[config.mk]
export PLATFORM = ihp-sg13g2
export DESIGN_NAME = mipi_csi_tx_sched
export DESIGN_NICKNAME = d
export VERILOG_FILES = /design/src/rtl/mipi_csi_pkg.sv /design/src/rtl/mipi_csi_tx_sched_crc16.sv /design/src/rtl/mipi_csi_tx_sched.sv
export SDC_FILE = /design/constraint.sdc
export NUM_CORES = 1
export LEC_CHECK = 0
export BUFFER_PORTS_ARGS = -buffer_cell sg13g2_buf_2
export CORE_UTILIZATION = 59
export CTS_CLUSTER_DIAMETER = 60
export DETAILED_ROUTE_END_ITERATION = 7
export MAX_ROUTING_LAYER = Metal4
export PLACE_DENSITY_LB_ADDON = 0.1
export SYNTH_ARGS = -nofsm -noshare
export SYNTH_HDL_FRONTEND = slang
export SYNTH_SLANG_ARGS = --single-unit
export TNS_END_PERCENT = 20
[constraint.sdc]
create_clock -name clk_hs -period 2.04 [get_ports clk_hs]
set_input_delay 0.408 -clock clk_hs [delete_from_list [all_inputs] [get_ports clk_hs]]
set_output_delay 0.408 -clock clk_hs [all_outputs]
set_load 0.03 [all_outputs]
[src/rtl/mipi_csi_pkg.sv]
// mipi_csi_pkg: CSI-2 data types, state/packet encodings, CRC constants and header ECC
package mipi_csi_pkg;
  localparam logic [5:0] DT_FS = 6'h00;
  localparam logic [5:0] DT_FE = 6'h01;
  localparam logic [5:0] DT_RAW8 = 6'h2A;
  localparam logic [15:0] CRC_SEED = 16'hFFFF;
  localparam logic [15:0] CRC_POLY = 16'h8408;
  typedef enum logic [2:0] {S_IDLE, S_HDR, S_PAY, S_CRC, S_END, S_GAP} state_e;
  typedef enum logic [1:0] {PK_FS, PK_LN, PK_FE} pkt_e;
  function automatic logic [5:0] csi_ecc(input logic [23:0] d);
    return {^(d & 24'hEFFC00), ^(d & 24'hDF03F0), ^(d & 24'hB8E38E),
            ^(d & 24'h749A6D), ^(d & 24'hF2555B), ^(d & 24'hF12CB7)};
  endfunction
endpackage

[src/rtl/mipi_csi_tx_sched_crc16.sv]
// mipi_csi_crc16: byte-wide reflected CRC-16/CCITT register, built only with MIPI_CSI_TX_CRC_EN
`ifdef MIPI_CSI_TX_CRC_EN
module mipi_csi_crc16
  import mipi_csi_pkg::*;
(
  input  logic        clk_hs,
  input  logic        resetb,
  input  logic        init,
  input  logic        en,
  input  logic [7:0]  data,
  output logic [15:0] crc_q
);
  logic [15:0] crc_nxt, crc_d;
  always_comb begin
    crc_nxt = crc_q ^ {8'h00, data};
    for (int i = 0; i < 8; i++) crc_nxt = crc_nxt[0] ? (crc_nxt >> 1) ^ CRC_POLY : crc_nxt >> 1;
    crc_d = init ? CRC_SEED : en ? crc_nxt : crc_q;
  end
  always_ff @(posedge clk_hs or negedge resetb)
    if (!resetb) crc_q <= CRC_SEED;
    else crc_q <= crc_d;
endmodule
`endif

[src/rtl/mipi_csi_tx_sched.sv]
// mipi_csi_tx_sched: CSI-2 FS/line/FE packet scheduler feeding the PHY byte stream (payload CRC under MIPI_CSI_TX_CRC_EN)
module mipi_csi_tx_sched
  import mipi_csi_pkg::*;
#(
  parameter logic [1:0]  VC            = 2'd0,
  parameter int          GAP_CYCLES    = 16,
  parameter logic [15:0] FRAME_NUM_MAX = 16'hFFFF
) (
  input  logic        clk_hs,
  input  logic        resetb,
  input  logic        enable,
  input  logic        fs_req,
  input  logic        fe_req,
  input  logic        line_req,
  input  logic [5:0]  line_dt,
  input  logic [15:0] line_wc,
  input  logic [7:0]  pix_data,
  input  logic        pix_empty,
  output logic        pix_re,
  output logic        hs_req,
  input  logic        phy_re,
  output logic [7:0]  phy_data,
  output logic        fs_ack,
  output logic        fe_ack,
  output logic        line_ack,
  output logic        busy,
  output logic        underflow
);
  localparam int GW = $clog2(GAP_CYCLES) + 1;
  state_e st_q, st_d;
  pkt_e kind_q, kind_d;
  logic fs_p_q, fs_p_d, fe_p_q, fe_p_d, ln_p_q, ln_p_d;
  logic [5:0] ldt_q, ldt_d;
  logic [15:0] lwc_q, lwc_d, pkt_wc_q, pkt_wc_d, cnt_q, cnt_d, frame_num_q, frame_num_d;
  logic [7:0] di_q, di_d, phy_data_q, phy_data_d, pay_byte, hdr_byte;
  logic [GW-1:0] gap_q, gap_d;
  logic hs_req_q, hs_req_d, fs_ack_q, fs_ack_d, fe_ack_q, fe_ack_d, line_ack_q, line_ack_d;
  logic underflow_q, underflow_d, grant, g_fs, g_ln;
  logic [15:0] crc;
`ifdef MIPI_CSI_TX_CRC_EN
  mipi_csi_crc16 u_crc (
    .clk_hs (clk_hs),
    .resetb (resetb),
    .init   (grant),
    .en     (st_q == S_PAY && phy_re),
    .data   (pay_byte),
    .crc_q  (crc)
  );
`else
  assign crc = '0;
`endif
  always_comb begin
    grant = st_q == S_IDLE && enable && (fs_p_q || ln_p_q || fe_p_q);
    g_fs = grant && fs_p_q;
    g_ln = grant && !fs_p_q && ln_p_q;
    pay_byte = pix_empty ? 8'h00 : pix_data;
    hdr_byte = cnt_q[1:0] == 2'd0 ? pkt_wc_q[7:0] : cnt_q[1:0] == 2'd1 ? pkt_wc_q[15:8] :
               {2'b00, csi_ecc({pkt_wc_q, di_q})};
    fs_p_d = (fs_p_q || fs_req) && !g_fs;
    ln_p_d = (ln_p_q || line_req) && !g_ln;
    fe_p_d = (fe_p_q || fe_req) && !(grant && !fs_p_q && !ln_p_q);
    ldt_d = line_req && !ln_p_q ? line_dt : ldt_q;
    lwc_d = line_req && !ln_p_q ? line_wc : lwc_q;
    st_d = st_q;
    kind_d = kind_q;
    di_d = di_q;
    pkt_wc_d = pkt_wc_q;
    cnt_d = cnt_q;
    gap_d = gap_q;
    frame_num_d = frame_num_q;
    hs_req_d = hs_req_q;
    phy_data_d = phy_data_q;
    fs_ack_d = 1'b0;
    fe_ack_d = 1'b0;
    line_ack_d = 1'b0;
    underflow_d = underflow_q || (st_q == S_PAY && phy_re && pix_empty);
    case (st_q)
      S_IDLE: if (grant) begin
        st_d = S_HDR;
        kind_d = g_fs ? PK_FS : g_ln ? PK_LN : PK_FE;
        di_d = {VC, g_fs ? DT_FS : g_ln ? ldt_q : DT_FE};
        pkt_wc_d = g_ln ? lwc_q : frame_num_q;
        phy_data_d = di_d;
        hs_req_d = 1'b1;
        cnt_d = '0;
      end
      S_HDR: if (phy_re) begin
        cnt_d = cnt_q + 16'd1;
        phy_data_d = hdr_byte;
        if (cnt_q[1:0] == 2'd3) begin
          cnt_d = '0;
          st_d = kind_q != PK_LN ? S_END : pkt_wc_q != 16'd0 ? S_PAY : S_CRC;
          hs_req_d = kind_q == PK_LN;
          fs_ack_d = kind_q == PK_FS;
          fe_ack_d = kind_q == PK_FE;
        end
      end
      S_PAY: if (phy_re) begin
        cnt_d = cnt_q + 16'd1;
        if (cnt_q == pkt_wc_q - 16'd1) begin
          cnt_d = '0;
          st_d = S_CRC;
        end
      end
      S_CRC: if (phy_re) begin
        cnt_d = cnt_q + 16'd1;
        if (cnt_q[0]) begin
          st_d = S_END;
          hs_req_d = 1'b0;
          line_ack_d = 1'b1;
        end
      end
      S_END: begin
        st_d = S_GAP;
        gap_d = GW'(GAP_CYCLES - 1);
        if (kind_q == PK_FE) frame_num_d = frame_num_q == FRAME_NUM_MAX ? 16'd1 : frame_num_q + 16'd1;
      end
      S_GAP: begin
        gap_d = gap_q - 1'b1;
        if (gap_q == '0) st_d = S_IDLE;
      end
      default: st_d = S_IDLE;
    endcase
  end
  always_ff @(posedge clk_hs or negedge resetb)
    if (!resetb) begin
      st_q <= S_IDLE;
      kind_q <= PK_FS;
      fs_p_q <= 1'b0;
      fe_p_q <= 1'b0;
      ln_p_q <= 1'b0;
      ldt_q <= '0;
      lwc_q <= '0;
      di_q <= '0;
      pkt_wc_q <= '0;
      cnt_q <= '0;
      gap_q <= '0;
      frame_num_q <= 16'd1;
      hs_req_q <= 1'b0;
      phy_data_q <= '0;
      fs_ack_q <= 1'b0;
      fe_ack_q <= 1'b0;
      line_ack_q <= 1'b0;
      underflow_q <= 1'b0;
    end else begin
      st_q <= st_d;
      kind_q <= kind_d;
      fs_p_q <= fs_p_d;
      fe_p_q <= fe_p_d;
      ln_p_q <= ln_p_d;
      ldt_q <= ldt_d;
      lwc_q <= lwc_d;
      di_q <= di_d;
      pkt_wc_q <= pkt_wc_d;
      cnt_q <= cnt_d;
      gap_q <= gap_d;
      frame_num_q <= frame_num_d;
      hs_req_q <= hs_req_d;
      phy_data_q <= phy_data_d;
      fs_ack_q <= fs_ack_d;
      fe_ack_q <= fe_ack_d;
      line_ack_q <= line_ack_d;
      underflow_q <= underflow_d;
    end
  assign phy_data = st_q == S_PAY ? pay_byte : st_q == S_CRC ? (cnt_q[0] ? crc[15:8] : crc[7:0]) : phy_data_q;
  assign pix_re = st_q == S_PAY && phy_re && !pix_empty;
  assign hs_req = hs_req_q;
  assign fs_ack = fs_ack_q;
  assign fe_ack = fe_ack_q;
  assign line_ack = line_ack_q;
  assign underflow = underflow_q;
  assign busy = st_q != S_IDLE || fs_p_q || fe_p_q || ln_p_q;
endmodule
==> results of run 1 <==
stage by stage:
step / area [um2] / power (mW)
final: 11500 / 6.40
after global routing: 11500 / 6.68
after CTS: 11500 / 6.41
after detailed placement: 11000 / 5.29
after global placement: 11000 / 5.23
after floorplan: 10800 / 4.94
critical path: cells and delay by family (launching register included):
family	cells	cell delay, ps
AOI/OAI and AO/OA	1	80
and+or+nand+nor	2	350
buffers and inverters	4	480
DFF	1	180
worst max-delay path by stage:
stage	from	end	slack [ps]	cells after the start
final	st_q[2]	phy_data[7]	200	7
after global routing	st_q[2]	phy_data[0]	50	7
after CTS	st_q[2]	phy_data[7]	140	7
after detailed placement	pkt_wc_q[0]	cnt_q[6]	320	8
after global placement	pkt_wc_q[9]	cnt_q[6]	370	8
after floorplan	pkt_wc_q[0]	cnt_q[11]	550	9
per-layer routing:
metal   track usage  vias up  routed length, um
Metal2        0.245     2107              10900
Metal4            0        0                432
Metal5            -        -                  0
Metal3        0.143       79               8070
Metal1            -     2433                  -
sequential cells by signal, summed over array words and instances, names as in the netlist, 2 cells and up:
register     count
frame_num_q     16
pkt_wc_q        16
st_q             3
kind_q           2
ldt_q            6
di_q             6
lwc_q           16
phy_data_q       8
cnt_q           16
gap_q            5
final cells by class:
type | instances | share of cell area
inverters | 41 | 0.0194
clock buffers | 17 | 0.0341
repair buffers | 105 | 0.0750
clock inverters | 10 | 0.00473
flip-flops and latches | 102 | 0.435
multi-input cells | 449 | 0.432
synth_stat cells:
cell type	number	area share
nor4_1	8	0.0081
nand3_1	31	0.026
and2_1	21	0.018
buf_4	4	0.0054
a221oi_1	6	0.0081
or3_1	3	0.0035
a22oi_1	25	0.025
xnor2_1	58	0.078
buf_2	9	0.0076
a21oi_1	30	0.025
a21o_1	13	0.015
inv_1	41	0.021
dfrbpq_1	102	0.46
a21oi_2	1	0.0014
nand2_1	44	0.030
nor3_1	19	0.016
nand2b_1	8	0.0068
and3_1	3	0.0035
xor2_1	23	0.031
or4_1	1	0.0014
mux2_1	36	0.061
nor2b_1	11	0.0093
nand3b_1	8	0.0095
nor3_2	3	0.0046
o21ai_1	39	0.033
buf_8	1	0.0022
buf_16	3	0.013
nand4_1	14	0.014
and4_1	5	0.0068
buf_1	36	0.024
or2_1	2	0.0017
nor2_1	37	0.025
kinds of logic after synthesis:
kind of cell	after synthesis	synth area share
AOI/OAI and AO/OA	114	0.108
and+or+nand+nor	218	0.184
xor gates and xnor gates	81	0.109
buffers and inverters	94	0.0729
muxes	36	0.0608
DFF	102	0.465
power breakdown:
group	switching, mW	total [mW]	internal [mW]
Sequential	0.309	3.66	3.35
Clock	0.513	1.12	0.607
Combinational	0.837	1.62	0.780
==> summary.md, run 1 <==
| Metric | Value |
|---|---|
| # hold bufs at CTS | 0 |
| Setup WS post-layout | 197 ps |
| Final min period | 1840 ps |
| Htree depth | 4 |
| Syn. warnings | 1 |
| Chip width | 170 um |
| Hold Path Sink | fe_p_q |
| Antenna-violating nets left | 0 |
| Number of synthesized register bits | 102 |
| Vias in the first global route | 4826 |
| # DRC | 0 |
| Synth cell types | 32 |
| Avg WL per Cell | 26.8 um |
| RSZ-0062 raised after global routing | no |
| Setup Buffers After CTS | 0 |
| Setup TNS | 0 ps |
| Synth Instances | 645 |
| Mapped cell area | 0.0108 mm2 |
| Die ar. | 0.0289 mm2 |
| Initial antenna violation count | 0 |
| Tap Cells | 0 |
| CTS-repair resized insts | 0 |
| Worst-Skew Late Latency | 340 ps |
| CP peak stage delay | 180 ps |
| Pre-CTS WS | 324 ps |
| Max Freq | 542 MHz |
| IO Port Bufs | 52 |
| Initial core utilization | 0.605 |
| LEAKAGE | 453 nW |
| CTS buffer count | 17 |
| Pre-antenna DRT Iters | 4 |
| Vias after detailed routing | 4619 |
| Final core occ | 0.647 |
| Mapped Nets | 683 |
| Drt total wl | 19.4 mm |
| Most common cell after layout, fill and taps aside | dfrbpq_1 |
| GPL Wtd Cong | 0.578 |
| Slew HR | 0.832 |
| Die height | 170 um |
| CP Class | flop to output port |
| FF/Latch Area | 0.00500 mm2 |
| Slowest-stage cell, CP | dfrbpq_1 |
| Max Cap Violations | 0 |
| Min-delay worst type | input port to flop |
| Area Overhead vs Synth | 6.95% |
| Final std cells w/o fill | 724 |
| Part of the cycle the worst path needs | 0.904 |
| Most frequent cells in the layout | dfrbpq_1, xnor2_1, buf_2 |
| Outcome | finished with violations |
| CTS tree | done |
| R2R Setup Slk | 280 ps |
| Crit path capture type | output port |
| Gr ovfl total | 0 |
| Overall Global Routing Usage | 0.131 |
| Worst Path Max Fanout | 8 |
| Clock buffer depth | 2 |
| Launching point of the worst reg2reg path | pkt_wc_q[9] |
| Fill cells | 884 |
| Worst-path clk slew | 40 ps |
| Syn Area/Cell | 16.7 um2 |
| Hold Fails Final Rpt | 0 |
| Startpoint types | flop |
| CTS sink count | 102 |
| Max rail drop VDD | 19.2 mV |
| Antenna diodes | 0 |
| Crit-path most repeated cell | buf_2 |
| Seq/Total Area, Yosys | 0.465 |
| Pin count of the biggest net entering global routing | 17 |
| Setup violations, final | 0 |
| DP HPWL | 15.1 mm |
| Pwr Density | 557 mW/mm2 |
| CP Data Arrival Time | 1440 ps |
| First-pass GRT wire length | 31.8 mm |
| R2R cell count | 8 |
| Final nets | 754 |
| Core Area | 0.0178 mm2 |
| Vias/cell | 6.38 |
| Hold_sp | fe_req |
| Failing checks | fanout limit |
| Reg2reg end | cnt_q[6] |
| Site row count | 35 |
| CP required | 1630 ps |
| Slew Limit Fails | 0 |
| Placed insts | 697 |
| Final clock skew | 16.4 ps |
| Clk root buf | buf_4 |
| Worst hold margin | 241 ps |
| CP Cell Sequence | buf_1 -> nand2b_1 -> nor3_1 -> buf_2 -> a22oi_1 -> inv_1 -> buf_2 |
| Iter 0 DRT Violations | 323 |
| Max-fanout violation count | 1 |
| I/O Pins | 53 |
| Slew @ Worst Pin | 420 ps |
| Area of the multi-input gates | 0.00497 mm2 |
| Share of cells above drive strength 1 | 0.105 |
| Depth of the worst hold-timing path | 3 |
(Power assumes the default switching activity.)
==> inputs of run 2 (changes only) <==
- CORE_UTILIZATION: 59 -> 60
==> run 2 against run 1 <==
  * The run still ends with fanout limit unresolved
  * Die area is 1.3% lower
  * Clock skew down 9.1 ps
  * Total power fell by 0.23%
  * Count of clock-buffer cells in the layout unchanged
  * Critical path depth increased by 1
  * Cell count increased by 0.41%
  * Cell area up 0.19%
  * Worst setup slack gained 10 ps
  * Largest cell class unchanged
==> summary.md, run 2 (same netlist as run 1, synthesis figures left out) <==
| Metric | Value |
|---|---|
| Avg WL per Cell | 26.9 um (+0.51%) |
| Pin count of the biggest net entering global routing | 17 (unchanged) |
| Die height | 169 um (-0.66%) |
| GPL Wtd Cong | 0.603 (+4.3%) |
| Pwr Density | 554 mW/mm2 (-0.42%) |
| CTS sink count | 102 (unchanged) |
| Final min period | 1830 ps (-10.0 ps) |
| CP Cell Sequence | nor3_2 -> nand4_1 -> or3_1 -> a221oi_1 -> nand4_1 -> buf_1 -> nand3_1 -> a22oi_1 |
| Initial core utilization | 0.609 (+0.00435) |
| Hold Fails Final Rpt | 0 (unchanged) |
| Crit-path most repeated cell | nand4_1 |
| Initial antenna violation count | 0 (unchanged) |
| Final nets | 757 (+0.40%) |
| Setup violations, final | 0 (unchanged) |
| Pre-CTS WS | 271 ps (-53.7 ps) |
| Slowest-stage cell, CP | nand4_1 |
| Most common cell after layout, fill and taps aside | dfrbpq_1 |
| CP Data Arrival Time | 2050 ps (+610 ps) |
| Max Freq | 545 MHz (+0.55%) |
| Vias in the first global route | 4906 (+1.7%) |
| Site row count | 35 (unchanged) |
| Setup Buffers After CTS | 0 (unchanged) |
| CTS-repair resized insts | 0 (unchanged) |
| Setup TNS | 0 ps (unchanged) |
| Iter 0 DRT Violations | 327 (+1.2%) |
| I/O Pins | 53 (unchanged) |
| Top Metal Used | Metal4 |
| Routed length on Metal2 | 10.9 mm (-0.38%) |
| WP buf/inv | 1 (-3) |
| Worst-Skew Late Latency | 340 ps (about the same) |
| Die ar. | 0.0285 mm2 (-1.3%) |
| Slew HR | 0.858 (+0.0252) |
| Pre-antenna DRT Iters | 5 (+1) |
| Gr ovfl total | 0 (unchanged) |
| Overall Global Routing Usage | 0.133 (+0.00274) |
| Area Overhead vs Synth | 7.16% |
| Chip width | 169 um (-0.66%) |
| Core Area | 0.0177 mm2 (-0.71%) |
| Max rail drop VDD | 10.4 mV (-46%) |
| # hold bufs at CTS | 0 (unchanged) |
| Worst-path clk slew | 40 ps (about the same) |
| First-pass GRT wire length | 31.9 mm (+0.25%) |
| Antenna diodes | 0 (unchanged) |
| CTS tree | done |
| IO Port Bufs | 52 (unchanged) |
| Failing checks | fanout limit |
| Part of the cycle the worst path needs | 0.899 (-0.00490) |
| Max-fanout violation count | 1 (unchanged) |
| Metal3 wire len | 8.03 mm (-0.51%) |
| Vias/cell | 6.47 (+1.4%) |
| Min-delay worst type | input port to flop |
| Antenna-violating nets left | 0 (unchanged) |
| Outcome | finished with violations |
| Switching power | 1.64 mW (-0.91%) |
| Slew @ Worst Pin | 357 ps (-63.1 ps) |
| Startpoint types | flop |
| Tap Cells | 0 (unchanged) |
| Clock buffer depth | 2 (unchanged) |
| Crit path capture type | flop |
| Crit-path leading delay family | simple AND/OR/NAND/NOR gates |
| LEAKAGE | 440 nW (-2.9%) |
| Final clock skew | 7.31 ps (-9.06 ps) |
| Most frequent cells in the layout | dfrbpq_1, xnor2_1, buf_2 |
| Htree depth | 4 (unchanged) |
| Vias after detailed routing | 4702 (+1.8%) |
| Seq pwr share | 0.571 (about the same) |
| Clock share of power | 0.176 (about the same) |
| CP required | 2260 ps (+630 ps) |
| CTS buffer count | 17 (unchanged) |
| Drt total wl | 19.6 mm (+0.92%) |
| Max Cap Violations | 0 (unchanged) |
| CP peak stage delay | 280 ps (+100 ps) |
| Sw Share | 0.257 (-0.00175) |
| Final core occ | 0.653 (+0.00589) |
| DP HPWL | 15.4 mm (+2.3%) |
| # DRC | 0 (unchanged) |
| Share of cells above drive strength 1 | 0.105 (-0.000433) |
| Setup WS post-layout | 207 ps (+10.0 ps) |
| CP Class | flop to flop |
| RSZ-0062 raised after global routing | no |
| Worst Path Max Fanout | 8 (unchanged) |
| Metal4 Routed Length | 693 um (+60%) |
| Worst hold margin | 235 ps (-5.57 ps) |
| Slew Limit Fails | 0 (unchanged) |
| Int Pwr | 4.74 mW (about the same) |
| R2R Setup Slk | 210 ps (-70 ps) |
| Clk root buf | buf_4 |
| Combinational share of power | 0.252 (about the same) |
run 2: cell types whose count changed in the layout (fill, tap and decap cells not counted):
cell | before | now
buf_1 | 50 | 53
run 2: worst paths after layout:
check,from,to,depth (start not counted)
worst max-delay path,pkt_wc_q[0],cnt_q[8],8
worst min-delay path,line_dt[0],ldt_q[0],3
worst max register to register,pkt_wc_q[0],cnt_q[8],8
worst min register to register,st_q[2],st_q[1],1
max in group asynchronous,resetb,cnt_q[5],3
min in group asynchronous,resetb,lwc_q[15],2
run 2: power groups by stage:
stage	combinational [mW]	clock, mW	sequential, mW
4_1_cts	1.60	1.15	3.65
3_3_place_gp	1.55	0	3.67
5_1_grt	1.76	1.23	3.69
6_report	1.61	1.13	3.65
2_1_floorplan	1.41	0	3.53
3_5_place_dp	1.59	0	3.68
run 2: per-layer routing:
layer | vias up | GRT usage
Metal5 | - | -
Metal4 | 0 | 0.000641
Metal3 | 126 | 0.140
Metal2 | 2138 | 0.258
Metal1 | 2438 | -
run 2: per-stage QoR:
step                instance area, um2  total power [mW]  cells
finish                           11500              6.39    727
global route                     11500              6.68    727
CTS                              11500              6.40    727
detailed placement               11100              5.27    700
global placement                 11100              5.22    700
floorplan                        10800              4.94    645
run 2: final cells by class:
| cell class | instances | area [um2] |
|---|---|---|
| fill | 898 | 6130 |
| timing repair buffer | 108 | 884 |
| sequential | 102 | 5000 |
| inverter | 41 | 223 |
| clock buffer | 17 | 392 |
| clock inverter | 10 | 54.4 |
| multi-input combinational | 449 | 4970 |
run 2: worst register-to-register path, stage delays in order, from the launching register on:
cell      delay [ps]
dfrbpq_1         270
nor3_2           260
nand4_1          210
or3_1            200
a221oi_1         150
nand4_1          280
buf_1            200
nand3_1           70
a22oi_1           70
==> inputs of run 3 (changes only) <==
==> constraint.sdc (replaced) <==
create_clock -name clk_hs -period 2.04 [get_ports clk_hs]
set_input_delay 0.204 -clock clk_hs [delete_from_list [all_inputs] [get_ports clk_hs]]
set_output_delay 0.204 -clock clk_hs [all_outputs]
set_load 0.03 [all_outputs]
==> run 3 against run 2 <==
  * The flow still finishes with violations (fanout limit)
  * Clock skew grew 6.8 ps
  * Clock power is essentially flat
  * Critical endpoint is now phy_data[7]
  * Hold slack lost 210 ps
  * Highest routed layer unchanged
  * Combinational power is essentially flat
  * Largest cell class unchanged
  * Routed wire length grew 2.5%
==> summary.md, run 3 (same netlist as run 1, synthesis figures left out) <==
| Metric | Value |
|---|---|
| Max rail drop VDD | 12.0 mV (+15%) |
| Max-fanout violation count | 1 (unchanged) |
| CP peak stage delay | 410 ps (+130 ps) |
| WP buf/inv | 4 (+3) |
| Clock buffer depth | 2 (unchanged) |
| Final std cells w/o fill | 721 (-0.83%) |
| Core Area | 0.0177 mm2 (unchanged) |
| I/O Pins | 53 (unchanged) |
| Max Cap Violations | 0 (unchanged) |
| Antenna diodes | 0 (unchanged) |
| Setup WS post-layout | 190 ps (-16.9 ps) |
| R2R Setup Slk | 290 ps (+80 ps) |
| Pre-CTS WS | 310 ps (+39.0 ps) |
| Die height | 169 um (unchanged) |
| Initial core utilization | 0.609 (unchanged) |
| Overall Global Routing Usage | 0.134 (+0.000872) |
| Htree depth | 4 (unchanged) |
| Final clock skew | 14.1 ps (+6.82 ps) |
| GPL Wtd Cong | 0.585 (-3.0%) |
| CTS tree | done |
| Slowest-stage cell, CP | nor3_1 |
| Hold_sp | line_dt[0] |
| Chip width | 169 um (unchanged) |
| CTS sink count | 102 (unchanged) |
| Most frequent cells in the layout | dfrbpq_1, xnor2_1, buf_2 |
| Initial antenna violation count | 0 (unchanged) |
| Slew @ Worst Pin | 479 ps (+122 ps) |
| Pwr Density | 559 mW/mm2 (+0.80%) |
| Final nets | 751 (-0.79%) |
| R2R cell count | 8 (unchanged) |
| First-pass GRT wire length | 31.9 mm (+0.18%) |
| Die ar. | 0.0285 mm2 (unchanged) |
| Antenna-violating nets left | 0 (unchanged) |
| Pre-antenna DRT Iters | 4 (-1) |
| Hold Path Sink | ldt_q[0] |
| CTS buffer count | 17 (unchanged) |
| Hold Fails Final Rpt | 0 (unchanged) |
| CP Cell Sequence | buf_1 -> buf_1 -> nor3_1 -> a22oi_1 -> inv_1 -> buf_2 |
| Gr ovfl total | 0 (unchanged) |
| Part of the cycle the worst path needs | 0.907 (+0.00829) |
| Outcome | finished with violations |
| Depth of the worst hold-timing path | 3 (unchanged) |
| Avg WL per Cell | 27.8 um (+3.3%) |
| Setup violations, final | 0 (unchanged) |
| Tap Cells | 0 (unchanged) |
| Slew Limit Fails | 0 (unchanged) |
| Max Freq | 540 MHz (-0.91%) |
| Launching point of the worst reg2reg path | pkt_wc_q[0] |
| CTS-repair resized insts | 0 (unchanged) |
| RSZ-0062 raised after global routing | no |
| Drt total wl | 20.1 mm (+2.5%) |
| Iter 0 DRT Violations | 363 (+11%) |
| CP Data Arrival Time | 1650 ps (-400 ps) |
| Failing checks | fanout limit |
| Slew HR | 0.809 (-0.0487) |
| CP Class | flop to output port |
| Final min period | 1850 ps (+16.9 ps) |
| # hold bufs at CTS | 0 (unchanged) |
| Pin count of the biggest net entering global routing | 17 (unchanged) |
| Vias after detailed routing | 4746 (+0.94%) |
| Crit-path leading delay family | buffers and inverters |
| Vias/cell | 6.58 (+1.8%) |
| DP HPWL | 15.7 mm (+1.6%) |
| Worst Path Max Fanout | 8 (unchanged) |
| Reg2reg end | cnt_q[4] |
| Setup Buffers After CTS | 0 (unchanged) |
| Area Overhead vs Synth | 6.73% |
| Site row count | 35 (unchanged) |
| Vias in the first global route | 4839 (-1.4%) |
| Crit path capture type | output port |
| Worst-Skew Late Latency | 340 ps (about the same) |
| IO Port Bufs | 52 (unchanged) |
| LEAKAGE | 448 nW (+1.7%) |
| CP required | 1840 ps (-420 ps) |
| Clk root buf | buf_4 |
| Crit-path most repeated cell | buf_1 |
| Min-delay worst type | input port to flop |
| Startpoint types | flop |
| Most common cell after layout, fill and taps aside | dfrbpq_1 |
| Placed insts | 694 (-0.86%) |
| # DRC | 0 (unchanged) |
| Share of cells above drive strength 1 | 0.104 (-0.000517) |
| Worst-path clk slew | 40 ps (about the same) |
| Setup TNS | 0 ps (unchanged) |
| Post-route total power | 6.41 mW (+0.41%) |
==> run 3: cell types whose count changed in the layout (fill, tap and decap cells not counted), sizes merged <==
cell / previous run / this run
buf: 125 / 119
==> run 3: per-stage QoR <==
stage	utilization	cell area (um2)	hold slack, ps
final	0.650	11500	30.0
after global placement	0.625	11000	275
after detailed placement	0.625	11000	276
after CTS	0.650	11500	14.1
after floorplan	-	10800	252
after global routing	0.650	11500	0.784
==> run 3: area by class of cell <==
cell class | instances | area, um2
fillers | 873 | 6180
flip-flops and latches | 102 | 5000
multi-input cells | 449 | 4970
repair buffers | 102 | 838
clock buffers | 17 | 392
inverters | 41 | 223
clock inverters | 10 | 54.4
==> run 3: tightest hold or removal path: stages <==
cell,delay [ps]
buf_2,60
nand2_1,30
o21ai_1,40
==> run 3: metal layers <==
layer / global-route usage / up-vias / wire (um)
Metal3: 0.139 / 122 / 8150
Metal4: 0.00208 / 0 / 622
Metal2: 0.260 / 2202 / 11300
Metal5: - / - / 0
Metal1: - / 2422 / -
==> run 3: power by group <==
group | internal, mW | switching [mW]
Sequential | 3.35 | 0.306
Combinational | 0.780 | 0.839
Clock | 0.607 | 0.525
==> run 3: how the worst max path moves through the flow <==
stage / startpoint / slack [ps] / endpoint / cells after the start
after floorplan: pkt_wc_q[0] / 550 / cnt_q[11] / 9
after global placement: pkt_wc_q[0] / 380 / cnt_q[6] / 8
after detailed placement: pkt_wc_q[0] / 310 / cnt_q[10] / 8
after CTS: st_q[0] / 170 / phy_data[7] / 6
after global routing: st_q[0] / 20 / phy_data[7] / 6
final: st_q[0] / 190 / phy_data[7] / 6
